==> src/rtl/bcd_ndigit_add_sub_serial.sv <==
// Digit-serial N-digit BCD adder/subtractor with start/done handshake.
// Subtraction produces a signed-magnitude result. A negative difference is
// re-complemented in a second digit-serial pass.
module bcd_ndigit_add_sub_serial #(
    parameter int unsigned DIGITS = 3
) (
    input  logic                  clk,
    input  logic                  rst,
    input  logic                  start,
    input  logic                  mode,
    input  logic [4*DIGITS-1:0]   bcd_x,
    input  logic [4*DIGITS-1:0]   bcd_y,
    output logic                  busy,
    output logic                  done,
    output logic [4*DIGITS-1:0]   bcd_r,
    output logic                  kout,
    output logic                  err
);

    localparam int unsigned W  = 4 * DIGITS;
    localparam int unsigned IW = (DIGITS > 1) ? $clog2(DIGITS) : 1;
    localparam logic [IW-1:0] LAST_IDX = IW'(DIGITS - 1);

    localparam logic [1:0] S_IDLE = 2'd0;
    localparam logic [1:0] S_CALC = 2'd1;
    localparam logic [1:0] S_FIX  = 2'd2;
    localparam logic [1:0] S_DONE = 2'd3;

    logic [1:0]    state, state_nxt;
    logic [W-1:0]  x_q, y_q, work, work_nxt;
    logic          mode_q, carry, c_nxt, last, in_bad;
    logic [IW-1:0] idx;
    logic [3:0]    op_a, op_b, dig;
    logic [4:0]    sum;

    function automatic logic has_bad(input logic [W-1:0] v);
        logic b;
        b = 1'b0;
        for (int i = 0; i < int'(DIGITS); i++) begin
            if (v[4*i +: 4] > 4'd9) b = 1'b1;
        end
        return b;
    endfunction

    // State register
    always_ff @(posedge clk) begin
        if (rst) state <= S_IDLE;
        else     state <= state_nxt;
    end

    // Digit adder with decimal correction and next-state decode
    always_comb begin
        op_a = x_q[3:0];
        op_b = mode_q ? (4'd9 - y_q[3:0]) : y_q[3:0];
        if (state == S_FIX) begin
            op_a = 4'd9 - work[3:0];
            op_b = 4'd0;
        end
        sum = 5'(op_a) + 5'(op_b) + 5'(carry);
        if (sum > 5'd9) begin
            dig   = 4'(sum - 5'd10);
            c_nxt = 1'b1;
        end else begin
            dig   = sum[3:0];
            c_nxt = 1'b0;
        end
        work_nxt  = W'({dig, work} >> 4);
        last      = (idx == LAST_IDX);
        in_bad    = has_bad(bcd_x) | has_bad(bcd_y);
        state_nxt = state;
        case (state)
            S_IDLE: if (start) state_nxt = in_bad ? S_DONE : S_CALC;
            S_CALC: if (last) state_nxt = (!mode_q || c_nxt) ? S_DONE : S_FIX;
            S_FIX:  if (last) state_nxt = S_DONE;
            S_DONE: state_nxt = S_IDLE;
            default: state_nxt = S_IDLE;
        endcase
    end

    // Operand latches, work register and registered outputs
    always_ff @(posedge clk) begin
        if (rst) begin
            x_q    <= '0;
            y_q    <= '0;
            work   <= '0;
            mode_q <= 1'b0;
            carry  <= 1'b0;
            idx    <= '0;
            busy   <= 1'b0;
            done   <= 1'b0;
            bcd_r  <= '0;
            kout   <= 1'b0;
            err    <= 1'b0;
        end else begin
            done <= 1'b0;
            case (state)
                S_IDLE: begin
                    if (start) begin
                        x_q    <= bcd_x;
                        y_q    <= bcd_y;
                        mode_q <= mode;
                        carry  <= mode;
                        idx    <= '0;
                        work   <= '0;
                        busy   <= 1'b1;
                        if (in_bad) begin
                            bcd_r <= '0;
                            kout  <= 1'b0;
                            err   <= 1'b1;
                            done  <= 1'b1;
                        end
                    end
                end
                S_CALC: begin
                    work  <= work_nxt;
                    carry <= c_nxt;
                    x_q   <= x_q >> 4;
                    y_q   <= y_q >> 4;
                    idx   <= last ? '0 : idx + 1'b1;
                    if (last) begin
                        if (!mode_q || c_nxt) begin
                            bcd_r <= work_nxt;
                            kout  <= mode_q ? 1'b0 : c_nxt;
                            err   <= 1'b0;
                            done  <= 1'b1;
                        end else begin
                            // negative difference: seed the 10's complement pass
                            carry <= 1'b1;
                        end
                    end
                end
                S_FIX: begin
                    work  <= work_nxt;
                    carry <= c_nxt;
                    idx   <= last ? '0 : idx + 1'b1;
                    if (last) begin
                        bcd_r <= work_nxt;
                        kout  <= 1'b1;
                        err   <= 1'b0;
                        done  <= 1'b1;
                    end
                end
                S_DONE: busy <= 1'b0;
                default: busy <= 1'b0;
            endcase
        end
    end

endmodule

==> config.mk <==
export PLATFORM = asap7
export DESIGN_NAME = bcd_ndigit_add_sub_serial
export DESIGN_NICKNAME = d
export VERILOG_FILES = /design/src/rtl/bcd_ndigit_add_sub_serial.sv
export SDC_FILE = /design/constraint.sdc
export NUM_CORES = 1
export LEC_CHECK = 0
export ABC_AREA = 1
export BUFFER_PORTS_ARGS = -buffer_cell BUFx4_ASAP7_75t_R
export CAP_MARGIN = 5
export CORE_ASPECT_RATIO = 0.5
export CORE_MARGIN = 1.5
export CORE_UTILIZATION = 59
export CORNER = BC
export DETAILED_ROUTE_END_ITERATION = 16
export PLACE_DENSITY_LB_ADDON = 0.3
export SLEW_MARGIN = 5
export SYNTH_ARGS = -nofsm -noshare
export SYNTH_HDL_FRONTEND = slang
export SYNTH_SLANG_ARGS = --single-unit
==> constraint.sdc <==
# times in ps, capacitances in fF
create_clock -name clk -period 460 [get_ports clk]
set_input_delay 0 -clock clk [delete_from_list [all_inputs] [get_ports clk]]
set_output_delay 0 -clock clk [all_outputs]
set_load 0.5 [all_outputs]
==> flow_metrics.tcl <==
set metrics [dict create \
    area_growth_pct 20.11 \
    place_congestion 0.5229 \
    overflow 0 \
    holdCritPathClass "in -> reg" \
    setup_viol 0 \
    power_mw 0.7308 \
    worst_slack_ps 47.96 \
    hold_viol 0 \
    grt_pass1_wl_mm 1.540 \
    min_period_ps 412.0 \
    fin_nets 501 \
    num_vias 3514 \
    track_usage 0.07985 \
    die_area_um2 145.8 \
    drive_gt1_frac 0.3705 \
    cellPowerDensity_nw_per_um2 12910 \
    maxCapViolCount 0 \
    critPathKind "reg -> reg" \
    ys_ff_latch 58 \
    vias_per_cell 6.771 \
    wl_m2_um 349 \
    rows 22 \
    dr_wl_m4_um 101 \
    synth_cell_types 26 \
    fin_worst_skew_ps 2.416 \
    numPortBuffers 43 \
    synth_area_per_cell_um2 0.1218 \
    finalCritPeriodShare 0.8957 \
    synth_warnings 1 \
    reg2reg_slack_ps 48 \
    synthCells 387 \
    die_h_um 9.320 \
    cp-start-kind "flop" \
    routed_wl_um 913 \
    synthesis.area_um2 47.14 \
    cp_max_fo 15 \
    max_slew_margin 0.3142 \
    setup_tns_ps 0 \
    dr.pass1.iters 4 \
    syn_nets 417 \
    yosysTopAreaCell "DFFHQNx1" \
    status "completed" \
    fp.coreArea_um2 74.74 \
    clock-sinks 58 \
    antenna_cells 0 \
    ys_async_sr_fraction 0 \
    post-place-ws_ps 47.90 \
    end_kind "flop" \
    worst_pin_slew_ps 219.5 \
    path_clk_slew_ps 14 \
    die_x_um 15.64 \
    root_buffer "BUFx4" \
    start_util 0.6307 \
    postRouteAntennaNets 0 \
    rsz0062_at_grt "no" \
    yosys-top-cells-area "DFFHQNx1 36%, NOR2x1 14%, OAI21x1 6.4%" \
    synth_top_area_share 0.3588 \
    clk_path_buf_depth 2 \
    wl_m3_um 442 \
    dp_hpwl_um 664.1 \
    drt-wirelength-per-cell_um 1.759 \
    grt_max_degree 43 \
    htreeDepth 3 \
    leakagePower_nw 34.38 \
    ys.flop_type "DFFHQNx1" \
    peakVddDrop_v 0.004725 \
    cp.arrival_ps 448 \
    io_pins 44 \
    max_freq_mhz 2427 \
    clk_latency_ps 45 \
    ys_seq_area_frac 0.3588 \
    final_max_slew_viol_count 0 \
    worst_ep_required_time_ps 496 \
    drtIter0Drc 69 \
    numCtsBuffers 9 \
    cts_tree "built" \
    grt_pass1_vias 3429 \
    drc_errors 0 \
]
## worst max-delay path, stage by stage, from the launching register on
cell,delay (ps)
DFFHQNx1,64
INVx6,12
NAND2x2,24
NOR2x1,14
AO21x1,21
FAx1,23
INVx1,18
OAI21x1,20
AO21x1,20
FAx1,56
INVx1,21
AOI21x1,15
AOI21x1,55
NOR2x1,26
NOR2x2,10
## area by class of cell
class	count	area (um2)
tap	44	1.283
fill	371	18.12
timing repair buffer	93	8.092
inverter	50	2.318
clock buffer	15	1.852
sequential	58	16.91
multi-input combinational	259	26.16
## synth_stat cells, types with 3 or more instances
cell,n
NAND2x1,26
AO32x1,8
OA211x2,14
INVx1,46
AOI21x1,11
BUFx6f,4
BUFx2,16
AND3x1,15
AO21x1,28
OA21x2,29
AND2x2,5
DFFHQNx1,58
XOR2x2,8
NOR2x1,76
OAI21x1,26
NOR2x2,3
## state kept, by name, summed over array words and instances, names as in the netlist, 2 cells and up
signal / cells
bcd_r: 12
y_q: 12
x_q: 12
state: 2
idx: 2
work: 12
## per-stage QoR
step                cells  hold WS (ps)  instance area [um2]    util
finish                519         1.377                56.61  0.7575
global route          519        0.2207                56.61  0.7575
CTS                   519        0.4296                56.61  0.7575
detailed placement    458         15.76                51.41  0.6879
global placement      458         15.89                51.41  0.6879
floorplan             387         2.298                47.14       -
## cell families after synthesis
kind of cell	share of synthesized area
adders and majority gates	0.008661
and+or+nand+nor	0.2549
AOI/OAI and AO/OA	0.2607
buffers and inverters	0.08630
xor gates and xnor gates	0.03062
DFF	0.3588
## where the power goes
group	switching, mW	leakage, nW	internal [mW]
Sequential	0.0226	9.41	0.238
Combinational	0.165	23.5	0.140
Clock	0.0692	1.49	0.0963
Total	0.256	34.4	0.474
## what timing repair did
| item | 4_1_cts | 5_1_grt |
|---|---|---|
| gates resized for setup | 0 | 0 |
| hold endpoints to repair | 28 | 0 |
| setup buffers | 0 | 0 |
| hold buffers | 46 | 0 |
## layer usage
metal / part of all wire / vias up / global-route usage
M3: 0.48 / 207 / 0.1591
M7: 0 / - / 0
M1: - / 1423 / -
M6: 0 / 0 / 0
M4: 0.11 / 26 / 0.03675
M2: 0.38 / 1858 / 0.1738
M5: 0.022 / 0 / 0.01859
## final timing paths
check	from	cells past startpoint	end
hold / removal	bcd_y[2]	4	y_q[2]
hold reg to reg	busy	2	busy
setup / recovery	state[1]	14	bcd_r[4]
setup reg to reg	state[1]	14	bcd_r[4]
## cell usage in the layout, fill, tap and decap left out, drive strengths merged, types with 14 or more instances in the layout
master and instances:
OA21 29, AO21 28, NOR2 79, OAI21 26, DFFHQN 58, BUF 108
NAND2 27, INV 50, AND3 15, OA211 14
(Power assumes the default switching activity.)
